**config.mk**
```make
export PLATFORM = ihp-sg13g2
export DESIGN_NAME = enc_param_ctrl
export DESIGN_NICKNAME = d
export VERILOG_FILES = /design/src/rtl/enc_param_ctrl.sv
export SDC_FILE = /design/constraint.sdc
export NUM_CORES = 1
export LEC_CHECK = 0
export BUFFER_PORTS_ARGS = -buffer_cell sg13g2_buf_2
export CAP_MARGIN = 20
export CORE_MARGIN = 24
export CORE_UTILIZATION = 60
export CTS_CLUSTER_DIAMETER = 30
export DETAILED_ROUTE_END_ITERATION = 8
export PLACE_DENSITY = 0.89
export SYNTH_ARGS = -nofsm -noshare
export SYNTH_HDL_FRONTEND = slang
export SYNTH_SLANG_ARGS = --single-unit
```
**constraint.sdc**
```tcl
create_clock -name clk -period 1.9 [get_ports clk]
set_clock_uncertainty 0.15 [all_clocks]
set_input_delay 0.19 -clock clk [delete_from_list [all_inputs] [get_ports clk]]
set_output_delay 0.19 -clock clk [all_outputs]
set_load 0.01 [all_outputs]
```
**src/rtl/enc_param_ctrl.sv**
```systemverilog
// Rotary-encoder parameter editor: browse/select, edit a shadow copy, commit on press.
// Optional step acceleration is enabled by defining ENC_ACCEL_EN.
module enc_param_ctrl #(
  parameter int unsigned NPAR    = 4,
  parameter logic [7:0]  RST_VAL = 8'd8,
  parameter int unsigned TMO     = 1000,
  parameter int unsigned ACC_WIN = 50
) (
  input  logic              clk,
  input  logic              rst,
  input  logic              step_up,
  input  logic              step_dn,
  input  logic              btn,
  output logic [1:0]        sel,
  output logic              edit,
  output logic [7:0]        cur_val,
  output logic [8*NPAR-1:0] params,
  output logic              upd
);

  localparam int unsigned TW = $clog2(TMO + 1);

  typedef enum logic [1:0] {StBrowse, StEdit, StCommit} state_e;

  state_e          state_q;
  logic            btn_q;
  logic [7:0]      shadow_q;
  logic [TW-1:0]   idle_q;

  logic            press, up, dn;
  logic [1:0]      sel_nxt;
  logic [7:0]      sel_val, sel_nxt_val, delta, shadow_nxt;
  logic [8:0]      sum;

`ifdef ENC_ACCEL_EN
  localparam int unsigned AW = $clog2(ACC_WIN + 1);
  // Cycles left in the acceleration window; non-zero means the last step was recent.
  logic [AW-1:0] acc_q;
  assign delta = (acc_q != '0) ? 8'd4 : 8'd1;
`else
  assign delta = 8'd1;
`endif

  always_comb begin
    press = btn & ~btn_q;
    up    = step_up & ~step_dn;
    dn    = step_dn & ~step_up;

    sel_nxt = sel;
    if (up) begin
      sel_nxt = (sel == 2'(NPAR - 1)) ? 2'd0 : sel + 2'd1;
    end else if (dn) begin
      sel_nxt = (sel == 2'd0) ? 2'(NPAR - 1) : sel - 2'd1;
    end
    sel_val     = params[8*sel +: 8];
    sel_nxt_val = params[8*sel_nxt +: 8];

    sum        = {1'b0, shadow_q} + {1'b0, delta};
    shadow_nxt = shadow_q;
    if (up) begin
      shadow_nxt = sum[8] ? 8'hff : sum[7:0];
    end else if (dn) begin
      shadow_nxt = (shadow_q < delta) ? 8'h00 : shadow_q - delta;
    end
  end

  always_ff @(posedge clk) begin
    if (rst) begin
      state_q  <= StBrowse;
      btn_q    <= 1'b0;
      sel      <= 2'd0;
      edit     <= 1'b0;
      upd      <= 1'b0;
      cur_val  <= RST_VAL;
      params   <= {NPAR{RST_VAL}};
      shadow_q <= RST_VAL;
      idle_q   <= '0;
`ifdef ENC_ACCEL_EN
      acc_q    <= '0;
`endif
    end else begin
      btn_q <= btn;
      upd   <= 1'b0;
`ifdef ENC_ACCEL_EN
      if (acc_q != '0) acc_q <= acc_q - 1'b1;
`endif
      unique case (state_q)
        StBrowse: begin
          if (press) begin
            state_q  <= StEdit;
            edit     <= 1'b1;
            shadow_q <= sel_val;
            cur_val  <= sel_val;
            idle_q   <= '0;
`ifdef ENC_ACCEL_EN
            acc_q    <= '0;
`endif
          end else begin
            sel     <= sel_nxt;
            cur_val <= sel_nxt_val;
          end
        end
        StEdit: begin
          if (press) begin
            // Commit lands on COMMIT entry so upd and the new params appear together.
            state_q             <= StCommit;
            edit                <= 1'b0;
            upd                 <= 1'b1;
            params[8*sel +: 8]  <= shadow_q;
            cur_val             <= shadow_q;
            idle_q              <= '0;
          end else if (up || dn) begin
            shadow_q <= shadow_nxt;
            cur_val  <= shadow_nxt;
            idle_q   <= '0;
`ifdef ENC_ACCEL_EN
            acc_q    <= AW'(ACC_WIN);
`endif
          end else if (idle_q == TW'(TMO - 1)) begin
            state_q <= StBrowse;
            edit    <= 1'b0;
            cur_val <= sel_val;
            idle_q  <= '0;
          end else begin
            idle_q <= idle_q + 1'b1;
          end
        end
        StCommit: begin
          state_q <= StBrowse;
        end
        default: begin
          state_q <= StBrowse;
        end
      endcase
    end
  end

endmodule

```
==> reports/metrics.cfg, run 1 <==
[grt]
antenna_found_initial = 0
grt_pass1_vias = 4205
gr-usage-all-layers_pct = 9.57
grt_pass1_wl_um = 28300
gr-total-overflow = 0
grt_max_degree = 17

[place]
hpwlAfterDp_um = 13500
finalWeightedCongestion = 0.517
dp_cells = 623
place.port_buffers = 48
placed_area_sq_um = 8510

[yosys]
avgSynthCellArea_sq_um = 15.1
ys_ff_latch = 65
synth_area_sq_um = 7680
synth_top_cells_by_area = dfrbpq_1 (41%), nand2_1 (8.0%), a21oi_1 (6.5%), mux4_1 (6.5%), o21ai_1 (4.5%)
ys_types = 37
yosysWarnings = 1
yosysTopAreaCell = dfrbpq_1
syn_inst = 507
netlist.area_leader.share_pct = 41.5
synth.yosys.seq_area_share_pct = 41.5

[floorplan]
row_count = 29
die_w_um = 161
core_area_sq_um = 12400
ios = 49
die_area_sq_um = 26000
die_y_um = 161
taps = 0
start_util_pct = 62.1

[cts]
cts_tree = done
htreeDepth = 4
insertion_delay_ns = 0.34
cts_resized = 0
clkTransAtPathRegs_ns = 0.04
clockRootBuffer = buf_4
cts_made_buffers = 17
clock_sinks = 65
cts_buffer_depth = 2
cts_setup_buffers = 0

[sta]
tns_ns = 0
drv_fanout = 1
clock.fmax_mhz = 559
worst_pin_slew_ns = 0.348
maxSlewViolCount = 0
grt_setup_unrepaired = no
relSlewSlack_pct = 86.1
period_needed_ns = 1.79
final-hold-violation-count = 0
setup_violations = 0
post-route-period-util_pct = 94.2

[critical_path]
r2r_setup_slack_ns = 0.11
crit_family = buffers and inverters
crit_slowest_cell = mux4_1
startpoint = sel[0]$_SDFFE_PP0P_
critical-path-max-stage-delay_ns = 0.30
r2r_cells = 7
cp-end-kind = flop
path_cells = buf_1 > buf_1 > mux4_1 > o21ai_1 > nand3_1 > a221oi_1 > nor2_1
rr_endpoint = cur_val[6]$_SDFFE_PP0P_
crit_type = flop to flop
worstReg2RegStart = sel[0]$_SDFFE_PP0P_
crit_buf_inv = 2
cp_common_cell = buf_1
crit_cells = 7
crit_fanout = 8
required_ns = 1.96
crit_path_end = cur_val[6]$_SDFFE_PP0P_
cp_data_arrival_time_ns = 1.85
startpoint_type = flop

[drt]
dr.pass1.iters = 5
via_per_inst = 6.55
final_antenna_net_count = 0
dr_wl_metal4_um = 1850
via_count = 4307
route.metal3.wl_um = 7540
wl_metal2_um = 8420
drtIter0Drc = 481
totalWireLength_um = 17800
wl_per_cell_um = 27.1
drcViolationCount = 0

[status]
status = complete, but fails checks
failed_checks = max-fanout violations

[pwr]
total_power_mw = 3.47
peakVddDrop_v = 0.00690
power_density_nw_per_um2 = 384
p_leak_nw = 258

[finish]
final_common_cell = nand2_1
fillers = 554
drive_above_1_share_pct = 11.9
nets = 650
seqCellArea_sq_um = 3180
final_cells = 658
syn2layout_area_growth_pct = 17.6
final_area_sq_um = 9030
multi_input_area_sq_um = 3930
final_cell_mix = nand2_1 (85), dfrbpq_1 (65), tiehi (65), a21oi_1 (55), buf_1 (53)
insertedDiodeCount = 0

[worst_hold_path]
timing.hold.worst.class = flop to flop

[job]
maxCapViolCount = 0

==> cell families (layout without fill, tap and decap cells) <==
logic type	count (synthesis)	in the layout	share of synthesized area (%)
buf+inv	62	149	7.23
simple gates	231	231	25.9
flops	65	65	41.5
other cells	1	65	0.0945
compound gates	117	117	15.1
xor+xnor	12	12	2.27
mux	19	19	7.87
==> worst register-to-register path, stage delays in order (launching register included) <==
cell      delay, ns
dfrbpq_1       0.29
buf_1          0.25
buf_1          0.24
mux4_1         0.30
o21ai_1        0.05
nand3_1        0.12
a221oi_1       0.17
nor2_1         0.10
==> metal layers <==
layer   GRT usage [%]  vias to the layer above  part of all wire [%]
Metal1              -                     2059                     -
Metal2           24.3                     1957                    47
Metal3           14.2                      286                    42
Metal4           1.06                        5                    10
Metal5              0                        -                  0.16
==> registers in the layout (all words and copies together) (netlist names) <==
register  flops
idle_q       10
upd           1
edit          1
cur_val       8
params       32
shadow_q      8
sel           2
btn_q         1
state_q       2
==> cells in the mapped netlist <==
cell      number
buf_2         10
or2_1          2
tiehi          1
nor2_1        42
nor3_2         3
a221oi_1      10
a21oi_2        3
nand4_1        8
nand2_2        1
nor4_1         3
and4_1         5
xor2_1         4
buf_8          5
a21oi_1       55
a21o_1         6
or3_1          3
mux4_1        13
dfrbpq_1      65
inv_1          9
nor3_1        18
nor2_2         1
buf_4          3
nand2_1       85
mux2_1         6
nand3b_1       3
inv_2          1
or4_1          2
and2_1         5
and3_1         2
buf_1         34
o21ai_1       38
nand3_1       26
nor2b_1       12
xnor2_1        8
nor4_2         1
a22oi_1        5
nand2b_1       9
==> how the worst min path moves through the flow <==
stage / from / slack, ns / cells after the start / end
after floorplan: btn / 0.13 / 1 / btn_q$_SDFF_PP0_
after global placement: edit$_SDFFE_PP0P_ / 0.13 / 2 / edit$_SDFFE_PP0P_
after detailed placement: edit$_SDFFE_PP0P_ / 0.13 / 2 / edit$_SDFFE_PP0P_
after CTS: edit$_SDFFE_PP0P_ / 0.14 / 2 / edit$_SDFFE_PP0P_
after global routing: edit$_SDFFE_PP0P_ / 0.16 / 2 / edit$_SDFFE_PP0P_
final: edit$_SDFFE_PP0P_ / 0.14 / 2 / edit$_SDFFE_PP0P_
==> cell type report <==
type | instances | area share [%]
clock buffers | 17 | 4.34
multi-input cells | 379 | 43.5
tie cells | 65 | 5.23
flip-flops and latches | 65 | 35.3
inverters | 10 | 0.623
clock inverters | 15 | 0.904
repair buffers | 107 | 10.1
==> through the flow <==
stage	hold slack, ns	utilization (%)	setup slack, ns
global route	0.159	73.0	0.00773
detailed placement	0.129	68.8	0.216
global placement	0.129	68.8	0.221
floorplan	0.130	-	0.438
CTS	0.138	73.0	0.196
finish	0.141	73.0	0.111
==> timing repair <==
action	in CTS	in global routing
hold endpoints to repair	6	0
hold buffers	3	0
endpoints found under the setup margin	0	0
==> power breakdown <==
group	internal (mW)	switching (mW)
clock network	0.659	0.438
registers	1.88	0.0261
logic	0.212	0.253
total	2.75	0.717
No activity file was read; power rests on OpenSTA's default activity.
==> run 2: changes to the inputs <==
==> constraint.sdc (replaced) <==
create_clock -name clk -period 1.9 [get_ports clk]
set_clock_uncertainty 0.15 [all_clocks]
set_input_delay 0.095 -clock clk [delete_from_list [all_inputs] [get_ports clk]]
set_output_delay 0.095 -clock clk [all_outputs]
set_load 0.01 [all_outputs]
==> reports/metrics.cfg, run 2 (synthesis results as in run 1) <==
[finish]
largest_register_ffs = 32  ; unchanged
top_regs = params (32), idle_q (10)
fillers = 575  ; +3.8%
nets = 647  ; -0.46%
multi_input_area_sq_um = 3930  ; unchanged
drive_above_1_share_pct = 11.6  ; -0.25 points
seqCellArea_sq_um = 3180  ; unchanged
syn2layout_area_growth_pct = 17.1
insertedDiodeCount = 0  ; unchanged
final_cell_mix = nand2_1 (85), dfrbpq_1 (65), tiehi (65), a21oi_1 (55), buf_1 (52)
largest_register = params
final_common_cell = nand2_1

[sta]
setup_violations = 0  ; unchanged
post-route-period-util_pct = 85.1  ; -9.1 points
relSlewSlack_pct = 83.0  ; -3.1 points
hold_ws_ns = 0.128  ; -0.0129 ns
final-hold-violation-count = 0  ; unchanged
grt_setup_unrepaired = no
tns_ns = 0  ; unchanged
maxSlewViolCount = 0  ; unchanged
period_needed_ns = 1.62  ; -0.173 ns
drv_fanout = 1  ; unchanged
worst_pin_slew_ns = 0.426  ; +0.0780 ns
clock.fmax_mhz = 619  ; +11%

[grt]
grt_pass1_wl_um = 27800  ; -1.9%
grt_max_degree = 17  ; unchanged
gr-usage-all-layers_pct = 9.35  ; -0.22 points
gr-total-overflow = 0  ; unchanged
antenna_found_initial = 0  ; unchanged
grt_pass1_vias = 4173  ; -0.76%

[drt]
totalWireLength_um = 17500  ; -2.0%
via_per_inst = 6.49  ; -0.85%
dr.pass1.iters = 4  ; -1
drcViolationCount = 0  ; unchanged
wl_per_cell_um = 26.7  ; -1.6%
route.metal3.wl_um = 7720  ; +2.3%
via_count = 4251  ; -1.3%
final_antenna_net_count = 0  ; unchanged
wl_metal2_um = 8480  ; +0.75%
drtIter0Drc = 382  ; -21%
dr_wl_metal4_um = 1250  ; -32%

[critical_path]
crit_family = compound AO/OA/AOI/OAI gates
cp-end-kind = flop
required_ns = 1.96  ; about the same
path_cells = buf_1 > nand4_1 > buf_1 > a21oi_1 > a221oi_1 > a221oi_1 > a21oi_1 > nor2_1
r2r_setup_slack_ns = 0.28  ; +0.17 ns
crit_buf_inv = 2  ; unchanged
crit_fanout = 8  ; unchanged
crit_type = flop to flop
critical-path-max-stage-delay_ns = 0.21  ; -0.09 ns
r2r_cells = 8  ; +1
worstReg2RegStart = shadow_q[2]$_SDFFE_PP0P_
cp_data_arrival_time_ns = 1.68  ; -0.17 ns
startpoint_type = flop
crit_slowest_cell = dfrbpq_1
rr_endpoint = shadow_q[4]$_SDFFE_PP0P_

[job]
maxCapViolCount = 0  ; unchanged

[floorplan]
core_area_sq_um = 12400  ; unchanged
start_util_pct = 62.1  ; unchanged
taps = 0  ; unchanged
die_y_um = 161  ; unchanged
die_area_sq_um = 26000  ; unchanged
ios = 49  ; unchanged
die_w_um = 161  ; unchanged
row_count = 29  ; unchanged

[cts]
htreeDepth = 4  ; unchanged
clkTransAtPathRegs_ns = 0.03  ; about the same
cts_buffer_depth = 2  ; unchanged
cts_setup_buffers = 0  ; unchanged
cts_made_buffers = 17  ; unchanged
cts_tree = done
insertion_delay_ns = 0.34  ; about the same
clockRootBuffer = buf_4
clock_sinks = 65  ; unchanged

[status]
status = complete, but fails checks
failed_checks = max-fanout violations

[place]
hpwlAfterDp_um = 13600  ; +0.37%
finalWeightedCongestion = 0.521  ; +0.70%
place.port_buffers = 48  ; unchanged

[pwr]
p_leak_nw = 258  ; about the same
power_density_nw_per_um2 = 385  ; +0.28%
peakVddDrop_v = 0.00535  ; -22%

[worst_hold_path]
timing.hold.worst.class = input pin to flop
hold_end = shadow_q[6]$_SDFFE_PP0P_
hold_depth = 6  ; +4
hold_start = step_up

-- run 2: worst max-delay path by stage --
stage / slack (ns) / from / cells after the start / endpoint
after floorplan: 0.44 / sel[0]$_SDFFE_PP0P_ / 8 / cur_val[0]$_SDFFE_PP0P_
after global placement: 0.31 / step_dn / 9 / cur_val[0]$_SDFFE_PP0P_
after detailed placement: 0.25 / step_dn / 9 / cur_val[0]$_SDFFE_PP0P_
after CTS: 0.28 / shadow_q[2]$_SDFFE_PP0P_ / 8 / shadow_q[4]$_SDFFE_PP0P_
after global routing: 0.16 / shadow_q[2]$_SDFFE_PP0P_ / 8 / shadow_q[4]$_SDFFE_PP0P_
final: 0.28 / shadow_q[2]$_SDFFE_PP0P_ / 8 / shadow_q[4]$_SDFFE_PP0P_
-- run 2: report_power, final --
part	total, mW	internal [mW]	switching, mW
logic	0.455	0.206	0.249
clock network	1.10	0.659	0.441
registers	1.91	1.88	0.0270
total	3.46	2.75	0.717
-- run 2: routing by layer --
metal	share of wire (%)	track usage, %	up-vias
Metal3	44	14.5	251
Metal2	49	23.3	1950
Metal4	7.2	0.660	5
Metal1	-	-	2045
Metal5	0.14	0	-
-- run 2: area by class of cell --
cell class                      count  share of cell area, %
Multi-Input combinational cell    379                   43.7
Sequential cell                    65                   35.4
Tie cell                           65                   5.25
Inverter                           10                  0.626
Clock buffer                       17                   4.36
Clock inverter                     15                  0.908
Timing Repair Buffer              104                   9.69
-- run 2: worst register-to-register path, stage delays in order (launching register included) --
cell,delay [ns]
dfrbpq_1,0.21
buf_1,0.20
nand4_1,0.19
buf_1,0.16
a21oi_1,0.10
a221oi_1,0.15
a221oi_1,0.18
a21oi_1,0.06
nor2_1,0.08
-- run 2: timing repair --
item                                   CTS  global route
endpoints found under the hold margin   18             0
hold buffers                             3             0
resized for setup                        0             0
-- run 2: per-stage QoR --
stage | setup slack, ns | power (mW) | instances | instance area (sq um) | util, %
after floorplan | 0.438 | 2.28 | 571 | 8140 | -
after CTS | 0.285 | 3.46 | 655 | 8990 | 72.7
after global placement | 0.305 | 2.35 | 620 | 8470 | 68.5
after detailed placement | 0.250 | 2.36 | 620 | 8470 | 68.5
final | 0.283 | 3.46 | 655 | 8990 | 72.7
after global routing | 0.161 | 3.58 | 655 | 8990 | 72.7
==> run 3: changes to the inputs <==
ABC_AREA = 1   (was default)
CORE_UTILIZATION = 59   (was 60)
PLACE_DENSITY = 0.88   (was 0.89)
==> reports/metrics.cfg, run 3 <==
[yosys]
syn_inst = 527  ; +3.9%
yosysWarnings = 1  ; unchanged
ys_ff_latch = 65  ; unchanged
avgSynthCellArea_sq_um = 13.6  ; -10%
synth_ff_type = dfrbpq_1
yosysMostFrequentCell = dfrbpq_1
yosysTopAreaCell = dfrbpq_1
synth_area_sq_um = 7150  ; -6.9%
synth_top_cells_by_area = dfrbpq_1 (45%), a21oi_1 (8.0%), o21ai_1 (7.7%), nand2_1 (6.3%), nor2_1 (5.5%)
ys_types = 27  ; -27%
netlist.area_leader.share_pct = 44.6  ; +3.1 points
synth_common_cells = dfrbpq_1 (65), a21oi_1 (63), nand2_1 (62)
synth.yosys.seq_area_share_pct = 44.6  ; +3.1 points

[finish]
largest_register = params
drive_above_1_share_pct = 13.7  ; +2.1 points
top_regs = params (32), idle_q (10)
nets = 671  ; +3.7%
syn2layout_area_growth_pct = 19.0
seqCellArea_sq_um = 3180  ; unchanged
largest_register_ffs = 32  ; unchanged
final_area_sq_um = 8500  ; -5.4%
final_common_cell = inv_1
fillers = 557  ; -3.1%
insertedDiodeCount = 0  ; unchanged
multi_input_area_sq_um = 3280  ; -17%
final_cell_mix = inv_1 (75), dfrbpq_1 (65), tiehi (65), a21oi_1 (63), nand2_1 (62)

[cts]
cts_buffer_depth = 2  ; unchanged
insertion_delay_ns = 0.34  ; about the same
clockRootBuffer = buf_4
cts_made_buffers = 17  ; unchanged
htreeDepth = 4  ; unchanged
cts_tree = done
cts_resized = 0  ; unchanged
clkTransAtPathRegs_ns = 0.03  ; about the same
cts_hold_buf = 2  ; -1
cts_setup_buffers = 0  ; unchanged
clock_sinks = 65  ; unchanged

[floorplan]
ios = 49  ; unchanged
start_util_pct = 61.4  ; -0.68 points
die_w_um = 158  ; -1.9%
row_count = 28  ; -3.4%
taps = 0  ; unchanged
die_y_um = 158  ; -1.9%
die_area_sq_um = 25000  ; -3.8%
core_area_sq_um = 11600  ; -5.9%

[drt]
totalWireLength_um = 16400  ; -6.0%
drtIter0Drc = 461  ; +21%
wl_per_cell_um = 24.2  ; -9.3%
via_count = 4209  ; -0.99%
final_antenna_net_count = 0  ; unchanged
drcViolationCount = 0  ; unchanged
dr.pass1.iters = 5  ; +1
via_per_inst = 6.20  ; -4.5%

[pwr]
p_leak_nw = 243  ; -5.8%
peakVddDrop_v = 0.00787  ; +47%
power_density_nw_per_um2 = 406  ; +5.5%

[grt]
grt_max_degree = 17  ; unchanged
grt_pass1_vias = 4057  ; -2.8%
antenna_found_initial = 0  ; unchanged
grt_pass1_wl_um = 25900  ; -6.6%
gr-total-overflow = 0  ; unchanged
gr-usage-all-layers_pct = 9.35  ; about the same

[critical_path]
crit_fanout = 8  ; unchanged
crit_type = flop to flop
crit_slowest_cell = dfrbpq_1
path_cells = inv_1 > xnor2_1 > buf_1 > buf_1 > a21oi_1 > o21ai_1 > a21oi_1 > nor3_1 > a21oi_1
critical-path-max-stage-delay_ns = 0.26  ; +0.05 ns
cp_data_arrival_time_ns = 1.79  ; +0.11 ns
required_ns = 1.96  ; about the same
cp-end-kind = flop
startpoint_type = flop
crit_family = buffers and inverters
cp_common_cell = a21oi_1
crit_buf_inv = 3  ; +1

[sta]
drv_fanout = 1  ; unchanged
worst_pin_slew_ns = 0.317  ; -0.109 ns
hold_ws_ns = 0.0740  ; -0.0540 ns
final-hold-violation-count = 0  ; unchanged
relSlewSlack_pct = 87.3  ; +4.3 points
post-route-period-util_pct = 90.7  ; +5.6 points
tns_ns = 0  ; unchanged
period_needed_ns = 1.72  ; +0.107 ns
maxSlewViolCount = 0  ; unchanged
setup_violations = 0  ; unchanged
clock.fmax_mhz = 580  ; -6.2%
grt_setup_unrepaired = no

[job]
maxCapViolCount = 0  ; unchanged

[place]
place.port_buffers = 48  ; unchanged
placed_area_sq_um = 8000  ; -5.5%
finalWeightedCongestion = 0.531  ; +2.1%
hpwlAfterDp_um = 12800  ; -5.5%

[status]
status = complete, but fails checks
failed_checks = max-fanout violations

[worst_hold_path]
timing.hold.worst.class = input pin to flop

-- run 3: tightest hold or removal path, cell delays in order --
cell	delay, ns
buf_2	0.06
nor2_2	0.07
inv_2	0.05
a21oi_1	0.04
nand2_1	0.03
o21ai_1	0.08
nand2_1	0.05
a21oi_1	0.06
-- run 3: layer usage --
metal	wire length (um)	vias up	global-route usage, %
Metal1	-	2033	-
Metal2	7870	1875	23.9
Metal3	6830	293	13.9
Metal4	1710	8	0.834
Metal5	25	-	0
-- run 3: cell type report --
cell class / count / area share [%]
multi-input combinational: 367 / 38.6
sequential: 65 / 37.4
timing repair buffer: 83 / 8.41
tie: 65 / 5.55
clock buffer: 17 / 4.61
inverter: 67 / 4.48
clock inverter: 15 / 0.960
-- run 3: final timing paths --
path	start	end	slack [ns]	depth (start not counted)
worst min register to register	idle_q[3]$_SDFFE_PP0P_	idle_q[3]$_SDFFE_PP0P_	0.16	2
worst max register to register	sel[0]$_SDFFE_PP0P_	cur_val[0]$_SDFFE_PP0P_	0.18	9
worst min-delay path	step_dn	cur_val[6]$_SDFFE_PP0P_	0.07	8
worst max-delay path	sel[0]$_SDFFE_PP0P_	cur_val[0]$_SDFFE_PP0P_	0.18	9
-- run 3: power breakdown --
part | total, mW | switching (mW) | internal (mW)
registers | 1.94 | 0.0343 | 1.91
clock network | 1.07 | 0.409 | 0.658
logic | 0.446 | 0.311 | 0.136
total | 3.46 | 0.754 | 2.70
-- run 3: kinds of logic (layout without fill, tap and decap cells) --
kind of cell    after synthesis  after routing  synth area share, %
compound gates              156            156                 20.8
simple gates                205            205                 23.9
flops                        65             65                 44.6
xor+xnor                      6              6                 1.22
buf+inv                      94            182                 9.45
other cells                   1             65                0.102
-- run 3: metrics by stage --
| stage | setup slack (ns) | total power [mW] | std cells | util [%] |
|---|---|---|---|---|
| 2_1_floorplan | 0.467 | 2.26 | 591 | - |
| 3_3_place_gp | 0.0930 | 2.37 | 645 | 68.7 |
| 3_5_place_dp | 0.0487 | 2.39 | 645 | 68.7 |
| 4_1_cts | 0.204 | 3.46 | 679 | 73.1 |
| 5_1_grt | 0.0349 | 3.59 | 679 | 73.1 |
| 6_report | 0.176 | 3.46 | 679 | 73.1 |
